### src/rtl/counter_mon_pkg.sv
// Shared types and helpers for the counter monitor.
// Contents:
//   mon_state_e    - monitor lock state
//   next_expected  - value the counter must show next, given last value/enable
package counter_mon_pkg;

  localparam int unsigned MON_VAL_MAX_W = 32;

  typedef enum logic [1:0] {
    UNLOCKED = 2'd0,
    LOCKED   = 2'd1,
    FAULT    = 2'd2
  } mon_state_e;

  // Caller truncates the result to its own width, which gives the modulo wrap.
  function automatic logic [MON_VAL_MAX_W-1:0] next_expected(
    input logic [MON_VAL_MAX_W-1:0] val,
    input logic                     en
  );
    return en ? (val + MON_VAL_MAX_W'(1)) : val;
  endfunction

endpackage

### src/rtl/sat_counter.sv
// Saturating up-counter with synchronous clear.
// Ports:
//   clk, rst_n  - clock, synchronous active-low reset
//   clr_i       - clear to zero (wins over inc_i)
//   inc_i       - increment by one, holds at all-ones
//   count_o     - registered count
module sat_counter #(
  parameter int unsigned WIDTH = 8
) (
  input  logic             clk,
  input  logic             rst_n,
  input  logic             clr_i,
  input  logic             inc_i,
  output logic [WIDTH-1:0] count_o
);

  logic [WIDTH-1:0] count_q;
  logic [WIDTH-1:0] count_d;

  // Next count: clear, saturating increment, or hold.
  always_comb begin
    count_d = count_q;
    if (clr_i) begin
      count_d = '0;
    end else if (inc_i && !(&count_q)) begin
      count_d = count_q + WIDTH'(1);
    end
  end

  always_ff @(posedge clk) begin
    if (!rst_n) begin
      count_q <= '0;
    end else begin
      count_q <= count_d;
    end
  end

  assign count_o = count_q;

endmodule

### src/rtl/counter_monitor.sv
// Passive checker for a counter interface: verifies that cnt_val follows
// the enable-driven counting rule and reports wraps, mismatches, lock status
// and saturating statistics. All outputs are registered.
// Optional feature macro: COUNTER_MON_ERRLOG_EN adds err_exp_log/err_obs_log,
// the expected/observed values of the first mismatch since reset/stat_clr.
// Ports:
//   clk, rst_n            - clock, synchronous active-low reset
//   cnt_en, cnt_val       - monitored counter enable and value
//   stat_clr              - clear statistics/sticky flag, return to UNLOCKED
//   locked                - state is LOCKED
//   wrap_pulse, err_pulse - one-cycle event pulses
//   err_sticky            - any mismatch since reset/stat_clr
//   wrap_cnt, err_cnt     - saturating event counts
module counter_monitor
  import counter_mon_pkg::*;
#(
  parameter int unsigned BIT_WIDTH     = 5,
  parameter int unsigned STAT_WIDTH    = 8,
  parameter int unsigned RELOCK_CYCLES = 4
) (
  input  logic                  clk,
  input  logic                  rst_n,
  input  logic                  cnt_en,
  input  logic [BIT_WIDTH-1:0]  cnt_val,
  input  logic                  stat_clr,
  output logic                  locked,
  output logic                  wrap_pulse,
  output logic                  err_pulse,
  output logic                  err_sticky,
  output logic [STAT_WIDTH-1:0] wrap_cnt,
  output logic [STAT_WIDTH-1:0] err_cnt
`ifdef COUNTER_MON_ERRLOG_EN
  ,
  output logic [BIT_WIDTH-1:0]  err_exp_log,
  output logic [BIT_WIDTH-1:0]  err_obs_log
`endif
);

  localparam int unsigned RUN_W = $clog2(RELOCK_CYCLES + 1);

  mon_state_e           state_q, state_d;
  logic [RUN_W-1:0]     run_q, run_d;
  logic [BIT_WIDTH-1:0] prev_val_q;
  logic                 prev_en_q;
  logic                 wrap_pulse_q, err_pulse_q, err_sticky_q;
  logic [BIT_WIDTH-1:0] expected;
  logic [RUN_W-1:0]     run_inc;
  logic                 cmp_en;
  logic                 mismatch;
  logic                 wrap;

  // Compare against the value implied by last cycle's sample.
  always_comb begin
    expected = BIT_WIDTH'(next_expected(MON_VAL_MAX_W'(prev_val_q), prev_en_q));
    cmp_en   = (state_q != UNLOCKED);
    mismatch = cmp_en && (cnt_val != expected);
    wrap     = cmp_en && !mismatch && prev_en_q && (&prev_val_q);
    run_inc  = run_q + RUN_W'(1);
  end

  // Lock state and relock run length.
  always_comb begin
    state_d = state_q;
    run_d   = run_q;
    case (state_q)
      UNLOCKED: begin
        state_d = LOCKED;
        run_d   = '0;
      end
      LOCKED: begin
        if (mismatch) begin
          state_d = FAULT;
          run_d   = '0;
        end
      end
      FAULT: begin
        if (mismatch) begin
          run_d = '0;
        end else if (run_inc == RUN_W'(RELOCK_CYCLES)) begin
          state_d = LOCKED;
          run_d   = '0;
        end else begin
          run_d = run_inc;
        end
      end
      default: begin
        state_d = UNLOCKED;
        run_d   = '0;
      end
    endcase
    if (stat_clr) begin
      state_d = UNLOCKED;
      run_d   = '0;
    end
  end

  // History is captured even on stat_clr so the monitor relocks one cycle later.
  always_ff @(posedge clk) begin
    if (!rst_n) begin
      state_q      <= UNLOCKED;
      run_q        <= '0;
      prev_val_q   <= '0;
      prev_en_q    <= 1'b0;
      wrap_pulse_q <= 1'b0;
      err_pulse_q  <= 1'b0;
      err_sticky_q <= 1'b0;
    end else begin
      state_q      <= state_d;
      run_q        <= run_d;
      prev_val_q   <= cnt_val;
      prev_en_q    <= cnt_en;
      wrap_pulse_q <= wrap && !stat_clr;
      err_pulse_q  <= mismatch && !stat_clr;
      err_sticky_q <= !stat_clr && (err_sticky_q || mismatch);
    end
  end

  sat_counter #(.WIDTH(STAT_WIDTH)) u_wrap_cnt (
    .clk     (clk),
    .rst_n   (rst_n),
    .clr_i   (stat_clr),
    .inc_i   (wrap),
    .count_o (wrap_cnt)
  );

  sat_counter #(.WIDTH(STAT_WIDTH)) u_err_cnt (
    .clk     (clk),
    .rst_n   (rst_n),
    .clr_i   (stat_clr),
    .inc_i   (mismatch),
    .count_o (err_cnt)
  );

`ifdef COUNTER_MON_ERRLOG_EN
  logic [BIT_WIDTH-1:0] err_exp_log_q, err_obs_log_q;

  // The sticky flag doubles as "first mismatch already logged".
  always_ff @(posedge clk) begin
    if (!rst_n) begin
      err_exp_log_q <= '0;
      err_obs_log_q <= '0;
    end else if (stat_clr) begin
      err_exp_log_q <= '0;
      err_obs_log_q <= '0;
    end else if (mismatch && !err_sticky_q) begin
      err_exp_log_q <= expected;
      err_obs_log_q <= cnt_val;
    end
  end

  assign err_exp_log = err_exp_log_q;
  assign err_obs_log = err_obs_log_q;
`endif

  assign locked     = (state_q == LOCKED);
  assign wrap_pulse = wrap_pulse_q;
  assign err_pulse  = err_pulse_q;
  assign err_sticky = err_sticky_q;

endmodule

### config.mk
export PLATFORM = asap7
export DESIGN_NAME = counter_monitor
export DESIGN_NICKNAME = d
export VERILOG_FILES = /design/src/rtl/counter_mon_pkg.sv /design/src/rtl/sat_counter.sv /design/src/rtl/counter_monitor.sv
export SDC_FILE = /design/constraint.sdc
export NUM_CORES = 1
export LEC_CHECK = 0
export BUFFER_PORTS_ARGS = -buffer_cell BUFx2_ASAP7_75t_R
export CELL_PAD_IN_SITES_DETAIL_PLACEMENT = 0
export CELL_PAD_IN_SITES_GLOBAL_PLACEMENT = 1
export CORE_MARGIN = 1
export CORE_UTILIZATION = 44
export CORNER = BC
export CTS_BUF_LIST = BUFx4_ASAP7_75t_R BUFx8_ASAP7_75t_R BUFx16f_ASAP7_75t_R
export DETAILED_ROUTE_END_ITERATION = 16
export PLACE_DENSITY_LB_ADDON = 0.1
export SYNTH_ARGS = -nofsm -noshare
export SYNTH_HDL_FRONTEND = slang
export SYNTH_SLANG_ARGS = --single-unit
### constraint.sdc
# times in ps, capacitances in fF
create_clock -name clk -period 240 [get_ports clk]
set_input_delay 12 -clock clk [delete_from_list [all_inputs] [get_ports clk]]
set_output_delay 12 -clock clk [all_outputs]
set_load 0.5 [all_outputs]
==> results.txt, run 1 <==
Wire per inst - 1.39 um
Vias in the first global route - 1639
Register-to-Register Setup Slack - 14 ps
Die area - 82.3 um2
Final #Nets - 236
Setup crit end kind - flop
Share of layout cells above drive strength 1 - 0.405
Storage cell area - 8.75 um2
RSZ-0062 raised after global routing - false
Starting Density - 0.464
Die Ht - 9.07 um
CP max-delay cell - DFFHQNx1
Syn. warnings - 1
Multi-input logic area - 11.5 um2
Clk sinks - 30
Drt pass-1 iters - 2
Post-route cell area - 27.4 um2
CTS Buffer Depth - 2
Hold Path Sink - u_wrap_cnt.count_o[7]
Slowest stage delay, CP - 47 ps
Routed via count - 1679
Worst-Margin Slew - 50.8 ps
Post-Syn Area - 22.0 um2
CTS clock-pin slew for the worst setup and hold paths - 14 ps
Total routed wirelength - 384 um
PnR worst setup slack - 13.9 ps
Synth unique cells - 30
Initial DRC Count - 27
WS Path Type - flop to flop
Antenna cells - 0
Crit-path max FO - 13
Post-route clock period utilization - 0.942
CTS H-tree lvls - 2
Fmax - 4420 MHz
GRT Total Usage - 0.0614
Setup bufs post-CTS - 0
Clk_skew - 1.81 ps
Placed inst area - 25.5 um2
Critical hold path startpoint - stat_clr
Adder-cell share of the synthesized area - 0
Hold path cells - 3
Fin. Hold Viols - 0
Simple-gate share of the synthesized area - 0.293
Bufs and invs on worst path - 1
Die width - 9.07 um
Worst-Skew Late Latency - 39 ps
PD cells - 13500 nW/um2
Pin count of the biggest net entering global routing - 17
Xor/xnor share of the synthesized area - 0.0517
Leakage - 17.4 nW
Status - complete, no violations
First-pass GRT wire length - 633 um
Layout area overhead - 24.4%
Setup TNS Final - 0 ps
Critical path launch point type - flop
Synth Register Bits - 30
Max-cap violations - 0
Row count - 25
Gpl congestion - 0.512
Top FF cell, synth - DFFHQNx1
Post-route ant nets - 0
Post-Syn Area per Cell - 0.125 um2
Post-synthesis net count - 185
Io pins - 29
Synth async-reset ratio - 0
Clock Root Buffer - BUFx4
Critical path's top delay family - simple AND/OR/NAND/NOR gates
Final slew viol count - 0
Setup violations, final - 0
Worst r2r path cells - 7
Dpl ws - 10.3 ps
Maximum VDD drop - 0.00252 V
Worst path required time - 277 ps
Minimum clock period - 226 ps
CTS tree - built
Via density - 6.06
Rel. slew slack - 0.841
Filler Cell Count - 261
Worst path arrival time - 263 ps
Compound-Gate Fraction of Synth Area - 0.180
Sequential area share after synthesis - 0.398
Critical R2R Capture - u_wrap_cnt.count_o[5]
# DRC - 0
GR Overflow Total - 0
Core Area - 47.4 um2
Largest family of logic cells by synthesized area - simple AND/OR/NAND/NOR gates
Total power - 0.370 mW
Hold Crit Class - input port to flop
PortBufs - 28
Worst-path cell chain - OR5x1 -> XNOR2x1 -> AO221x1 -> AO21x2 -> BUFx3 -> OR4x1 -> AND3x1
Dpl hpwl - 288 um
Synth Instances - 176
PostCTS Resize Cnt - 0
RR Startpoint - prev_val_q[0]
CTS buffer count - 5
layout by cell type, fill, tap and decap left out, drive strengths merged:
cell type and count:
AND2 13, AND3 15, AND4 2, AND5 1, AO21 11, AO22 1
AO221 1, AO32 1, AO33 1, AOI21 3, BUF 56, DFFHQN 30
INV 29, NAND2 12, NOR2 4, NOR3 1, OA21 3, OA211 8
OAI21 6, OAI22 1, OR2 4, OR3 4, OR4 7, OR5 6
XNOR2 4, XOR2 3
logic make-up (layout without fill, tap and decap cells):
| group | count (synthesis) | in the layout |
|---|---|---|
| AOI/OAI and AO/OA | 36 | 36 |
| DFF | 30 | 30 |
| xor gates and xnor gates | 7 | 7 |
| buffers and inverters | 34 | 85 |
| and+or+nand+nor | 69 | 69 |
metal layers:
| layer | GRT usage | vias up | wire, um |
|---|---|---|---|
| M1 | - | 704 | - |
| M2 | 0.120 | 888 | 147 |
| M3 | 0.128 | 67 | 194 |
| M4 | 0.0295 | 20 | 28 |
| M5 | 0.0211 | 0 | 13 |
| M6 | 0 | 0 | 0 |
| M7 | 0 | - | 0 |
synthesized netlist by cell type (all sizes together), types with 4 or more instances:
| cell | instances | area [um2] |
|---|---|---|
| OR3 | 4 | 0.350 |
| AND3 | 15 | 1.31 |
| NAND2 | 12 | 1.05 |
| OR5 | 6 | 0.700 |
| AND2 | 13 | 1.14 |
| OAI21 | 6 | 0.700 |
| DFFHQN | 30 | 8.75 |
| OR2 | 4 | 0.350 |
| BUF | 5 | 0.452 |
| XNOR2 | 4 | 0.656 |
| INV | 29 | 1.27 |
| OA211 | 8 | 0.933 |
| AO21 | 11 | 0.977 |
| NOR2 | 4 | 0.350 |
| OR4 | 7 | 0.714 |
state kept, by name, summed over array words and instances (netlist names):
name and flops:
prev_en_q 1, wrap_pulse 1, err_sticky 1, state_q 2
run_q 3, u_wrap_cnt.count_o 8, prev_val_q 5, u_err_cnt.count_o 8
err_pulse 1
report_power, final:
| group | internal [mW] | leakage (nW) | switching [mW] |
|---|---|---|---|
| clock | 0.0694 | 0.533 | 0.0613 |
| sequential | 0.192 | 4.91 | 0.00308 |
| combinational | 0.0234 | 11.9 | 0.0212 |
| total | 0.284 | 17.4 | 0.0856 |
tightest hold or removal path: cells and delay by family:
kind / cells / cell delay, ps
buffers and inverters: 2 / 20
AO/OA/AOI/OAI: 1 / 20
cell type report:
type,instances,area share
multi-input cells,112,0.421
well taps,50,0.0533
inverters,29,0.0464
clock buffers,7,0.0261
repair buffers,49,0.133
flip-flops and latches,30,0.320
per-stage QoR:
stage                     hold slack [ps]  utilization  instances
after global placement               25.8        0.538        254
after floorplan                      14.2            -        176
after detailed placement             25.9        0.538        254
final                               0.830        0.578        277
after CTS                          0.0606        0.578        277
after global routing                 1.39        0.578        277
how the worst max path moves through the flow:
stage / startpoint / to / slack, ps / depth (start not counted)
2_1_floorplan: prev_en_q / state_q[0] / 20 / 7
5_1_grt: prev_val_q[0] / u_wrap_cnt.count_o[5] / 5 / 7
3_5_place_dp: prev_val_q[0] / u_wrap_cnt.count_o[5] / 10 / 7
3_3_place_gp: prev_val_q[0] / u_wrap_cnt.count_o[6] / 16 / 7
4_1_cts: prev_val_q[0] / u_wrap_cnt.count_o[5] / 12 / 7
6_report: prev_val_q[0] / u_wrap_cnt.count_o[5] / 14 / 7
repair_timing:
action | CTS | global route
endpoints found under the setup margin | 0 | 0
hold buffers | 16 | 0
endpoints found under the hold margin | 6 | 0
Note: power is estimated with default switching activity, not from simulation.
==> run 2, diff against run 1 <==
CORE_UTILIZATION = 45   (was 44)
SLEW_MARGIN = 5   (was unset)
clock period = 265 ps   (was 240 ps; I/O delays follow)
==> results.txt, run 2 (same netlist as run 1, synthesis figures left out) <==
CTS buffer count - 5
Via density - 6.04
Leakage - 17.1 nW
Post-route ant nets - 0
Worst-Margin Slew - 54.4 ps
Starting Density - 0.468
Worst-path cell chain - OR5x1 -> XNOR2x1 -> AO221x1 -> AO21x2 -> BUFx6f -> OR4x1 -> AND3x1
Pin count of the biggest net entering global routing - 28
CTS H-tree lvls - 2
Most common cell after layout, fill and taps aside - BUFx2
RSZ-0062 raised after global routing - false
Io pins - 29
Post-route cell area - 27.1 um2
Drt pass-1 iters - 4
Register-to-Register Setup Slack - 34 ps
Critical path's top delay family - simple AND/OR/NAND/NOR gates
Clk_skew - 2.09 ps
Crit-path max FO - 27
Fmax - 4320 MHz
PortBufs - 28
CTS Buffer Depth - 2
Clk sinks - 30
Setup crit end kind - flop
CTS tree - built
Final #Nets - 232
Worst-Skew Late Latency - 40 ps
Worst path required time - 303 ps
Worst hold margin - 0.863 ps
CTS clock-pin slew for the worst setup and hold paths - 15 ps
CP max-delay cell - DFFHQNx1
Total routed wirelength - 384 um
Vias in the first global route - 1622
# DRC - 0
Maximum VDD drop - 0.00245 V
Row count - 25
M2 Use GR - 0.122
First-pass GRT wire length - 643 um
Die width - 8.99 um
GR Overflow Total - 0
WS Path Type - flop to flop
Max-cap violations - 0
Rel. slew slack - 0.830
Fin. Hold Viols - 0
Status - complete, no violations
Share of layout cells above drive strength 1 - 0.395
Grt peak-use layer - M3
Core Area - 47.0 um2
Routed via count - 1650
GRT Total Usage - 0.0631
Commonest cells after routing, fill and taps aside - 44 x BUFx2, 30 x DFFHQNx1, 29 x INVx1, 15 x AND3x1, 13 x AND2x2
Setup violations, final - 0
Layout area overhead - 23.3%
M4 usage - 0.0346
Bufs and invs on worst path - 1
Slowest stage delay, CP - 47 ps
Dpl hpwl - 285 um
PD cells - 12500 nW/um2
Clock Root Buffer - BUFx4
Gpl congestion - 0.524
Critical path launch point type - flop
GR Util M3 - 0.128
Worst path arrival time - 270 ps
Post-route clock period utilization - 0.873
Setup bufs post-CTS - 0
Placed inst area - 25.2 um2
Wire per inst - 1.41 um
Antenna cells - 0
Filler Cell Count - 259
Final slew viol count - 0
Die Ht - 8.99 um
Setup TNS Final - 0 ps
Minimum clock period - 231 ps
Die area - 80.9 um2
Hold Crit Class - input port to flop
Initial DRC Count - 28
-- run 2: report_power, final --
group / internal (mW) / leakage (nW) / switching [mW]
Sequential: 0.173 / 4.91 / 0.00344
Clock: 0.0639 / 0.582 / 0.0605
Combinational: 0.0202 / 11.6 / 0.0184
Total: 0.258 / 17.1 / 0.0823
-- run 2: timing repair --
action | CTS | global route
gates resized for setup | 0 | 0
endpoints found under the hold margin | 6 | 0
hold buffers | 16 | 0
-- run 2: worst paths after layout --
kind                            depth (start not counted)       start                     to
worst min-delay path                                    2       rst_n  u_wrap_cnt.count_o[7]
worst min register to register                          1  err_sticky             err_sticky
worst max-delay path                                    7   prev_en_q  u_wrap_cnt.count_o[5]
worst max register to register                          7   prev_en_q  u_wrap_cnt.count_o[5]
-- run 2: cell type report --
cell class | instances | area (um2) | area share
Clock buffer | 6 | 0.685 | 0.0253
Sequential cell | 30 | 8.75 | 0.323
Timing Repair Buffer | 45 | 3.35 | 0.124
Clock inverter | 1 | 0.0729 | 0.00269
Multi-Input combinational cell | 112 | 11.5 | 0.425
Tap cell | 50 | 1.46 | 0.0538
Inverter | 29 | 1.27 | 0.0468
-- run 2: per-stage QoR --
stage / cells / setup WS [ps] / utilization / total power, mW
2_1_floorplan: 176 / 44.9 / - / 0.210
3_3_place_gp: 250 / 34.3 / 0.536 / 0.216
3_5_place_dp: 250 / 29.5 / 0.536 / 0.216
4_1_cts: 273 / 34.0 / 0.577 / 0.341
5_1_grt: 273 / 27.8 / 0.577 / 0.348
6_report: 273 / 33.6 / 0.577 / 0.340
-- run 2: metal layers --
metal / vias to the layer above / wire length [um]
M1: 697 / -
M2: 853 / 144
M3: 80 / 190
M4: 20 / 34
M5: 0 / 14
M6: 0 / 0
M7: - / 0
-- run 2: worst register-to-register path, stage delays in order (launching register included) --
cell and delay, ps:
DFFHQNx1 47, OR5x1 43, XNOR2x1 18, AO221x1 22, AO21x2 28, BUFx6f 25
OR4x1 35, AND3x1 13
==> run 3, diff against run 2 <==
CORE_UTILIZATION = 47   (was 45)
PLACE_DENSITY = 0.85   (was unset)
PLACE_DENSITY_LB_ADDON = unset   (was 0.1)
==> results.txt, run 3 (same netlist as run 1, synthesis figures left out) <==
Final #Nets - 234
Clk_skew - 2.40 ps
Clock Root Buffer - BUFx4
CTS H-tree lvls - 2
M3 WL - 193 um
Die width - 8.84 um
Storage cell area - 8.75 um2
GR Overflow Total - 0
Worst path required time - 299 ps
Worst Setup SP - prev_en_q
PortBufs - 28
Row count - 25
Setup TNS Final - 0 ps
Pin count of the biggest net entering global routing - 19
Max-cap violations - 0
Critical hold path startpoint - stat_clr
Starting Density - 0.479
Multi-input logic area - 11.5 um2
Worst-Margin Slew - 53.1 ps
Die area - 78.2 um2
Setup bufs post-CTS - 0
Post-route clock period utilization - 0.932
Worst r2r path cells - 8
Post-Route Utilization - 0.592
PD cells - 12100 nW/um2
First-pass GRT wire length - 662 um
PnR worst setup slack - 18.1 ps
M2 Wirelength - 148 um
Filler Cell Count - 261
Final slew viol count - 0
Vias in the first global route - 1606
M4 wire length - 28 um
Total routed wirelength - 384 um
Via density - 5.99
Routed via count - 1652
Fin. Hold Viols - 0
Hold path cells - 4
CTS clock-pin slew for the worst setup and hold paths - 17 ps
RR Startpoint - prev_en_q
CTS Buffer Depth - 2
Setup violations, final - 0
Hold Path Sink - err_sticky
Dpl hpwl - 277 um
Drt pass-1 iters - 3
Critical R2R Capture - u_wrap_cnt.count_o[7]
Die Ht - 8.84 um
Fmax - 4050 MHz
Share of layout cells above drive strength 1 - 0.403
Gpl congestion - 0.504
Worst-Skew Late Latency - 41 ps
Minimum clock period - 247 ps
WS Path Type - flop to flop
Setup crit end kind - flop
GRT Total Usage - 0.0652
# DRC - 0
Initial DRC Count - 43
RSZ-0062 raised after global routing - false
Post-route ant nets - 0
Io pins - 29
Crit-path max FO - 18
Maximum VDD drop - 0.00270 V
Register-to-Register Setup Slack - 18 ps
Wire per inst - 1.39 um
Status - complete, no violations
Most common cell after layout, fill and taps aside - BUFx2
Worst path arrival time - 281 ps
Commonest cells after routing, fill and taps aside - 46 x BUFx2, 30 x DFFHQNx1, 29 x INVx1, 15 x AND3x1, 13 x AND2x2
CTS buffer count - 5
CTS tree - built
Core Area - 45.9 um2
Rel. slew slack - 0.834
Antenna cells - 0
Hold Crit Class - input port to flop
Clk sinks - 30
Layout area overhead - 23.7%
Leakage - 17.1 nW
Dpl ws - 26.0 ps
Critical path launch point type - flop
## run 3: cell count changes in the layout (fill, tap and decap cells not counted)
cell | before | now
INVx2 | 0 | 2
BUFx8 | 1 | 0
BUFx2 | 44 | 46
## run 3: worst max-delay path, cell delays in order, from the launching register on
cell and delay (ps):
DFFHQNx1 47, OR5x1 42, XNOR2x1 17, AO221x1 23, AO21x2 36, BUFx6f 28, NOR3x1 13, AO32x1 20
BUFx2 13
## run 3: metal layers
metal | track usage | vias to the layer above | share of wire
M1 | - | 703 | -
M2 | 0.134 | 850 | 0.39
M5 | 0.0240 | 0 | 0.036
M3 | 0.130 | 75 | 0.50
M6 | 0 | 0 | 0
M4 | 0.0293 | 24 | 0.073
M7 | 0 | - | 0
## run 3: how the worst max path moves through the flow
| stage | cells after the start | slack [ps] | to |
|---|---|---|---|
| 6_report | 8 | 18 | u_wrap_cnt.count_o[7] |
| 5_1_grt | 8 | 10 | u_wrap_cnt.count_o[7] |
| 4_1_cts | 8 | 17 | u_wrap_cnt.count_o[7] |
| 3_5_place_dp | 7 | 26 | u_wrap_cnt.count_o[6] |
| 3_3_place_gp | 7 | 30 | u_wrap_cnt.count_o[6] |
| 2_1_floorplan | 7 | 45 | state_q[0] |
## run 3: layout make-up
type	count	share of cell area
clock buffer	5	0.0188
clock inverter	3	0.00697
inverter	29	0.0466
multi-input combinational	112	0.424
sequential	30	0.322
tap	50	0.0536
timing repair buffer	47	0.129
## run 3: power breakdown
group / total [mW] / internal [mW] / switching (mW)
Sequential: 0.177 / 0.173 / 0.00346
Combinational: 0.0390 / 0.0205 / 0.0185
Clock: 0.114 / 0.0495 / 0.0643
Total: 0.330 / 0.243 / 0.0863
## run 3: repair_timing
action / 4_1_cts / 5_1_grt
endpoints found under the setup margin: 0 / 0
gates resized for setup: 0 / 0
hold endpoints to repair: 7 / 0
hold buffers: 18 / 0
## run 3: through the flow
step | instances | cell area [um2] | total power, mW | hold WS, ps
6_report | 276 | 27.2 | 0.330 | 9.98
5_1_grt | 276 | 27.2 | 0.337 | 12.3
4_1_cts | 276 | 27.2 | 0.330 | 10.0
3_5_place_dp | 250 | 25.2 | 0.216 | 27.2
3_3_place_gp | 250 | 25.2 | 0.216 | 27.1
2_1_floorplan | 176 | 22.0 | 0.210 | 15.4
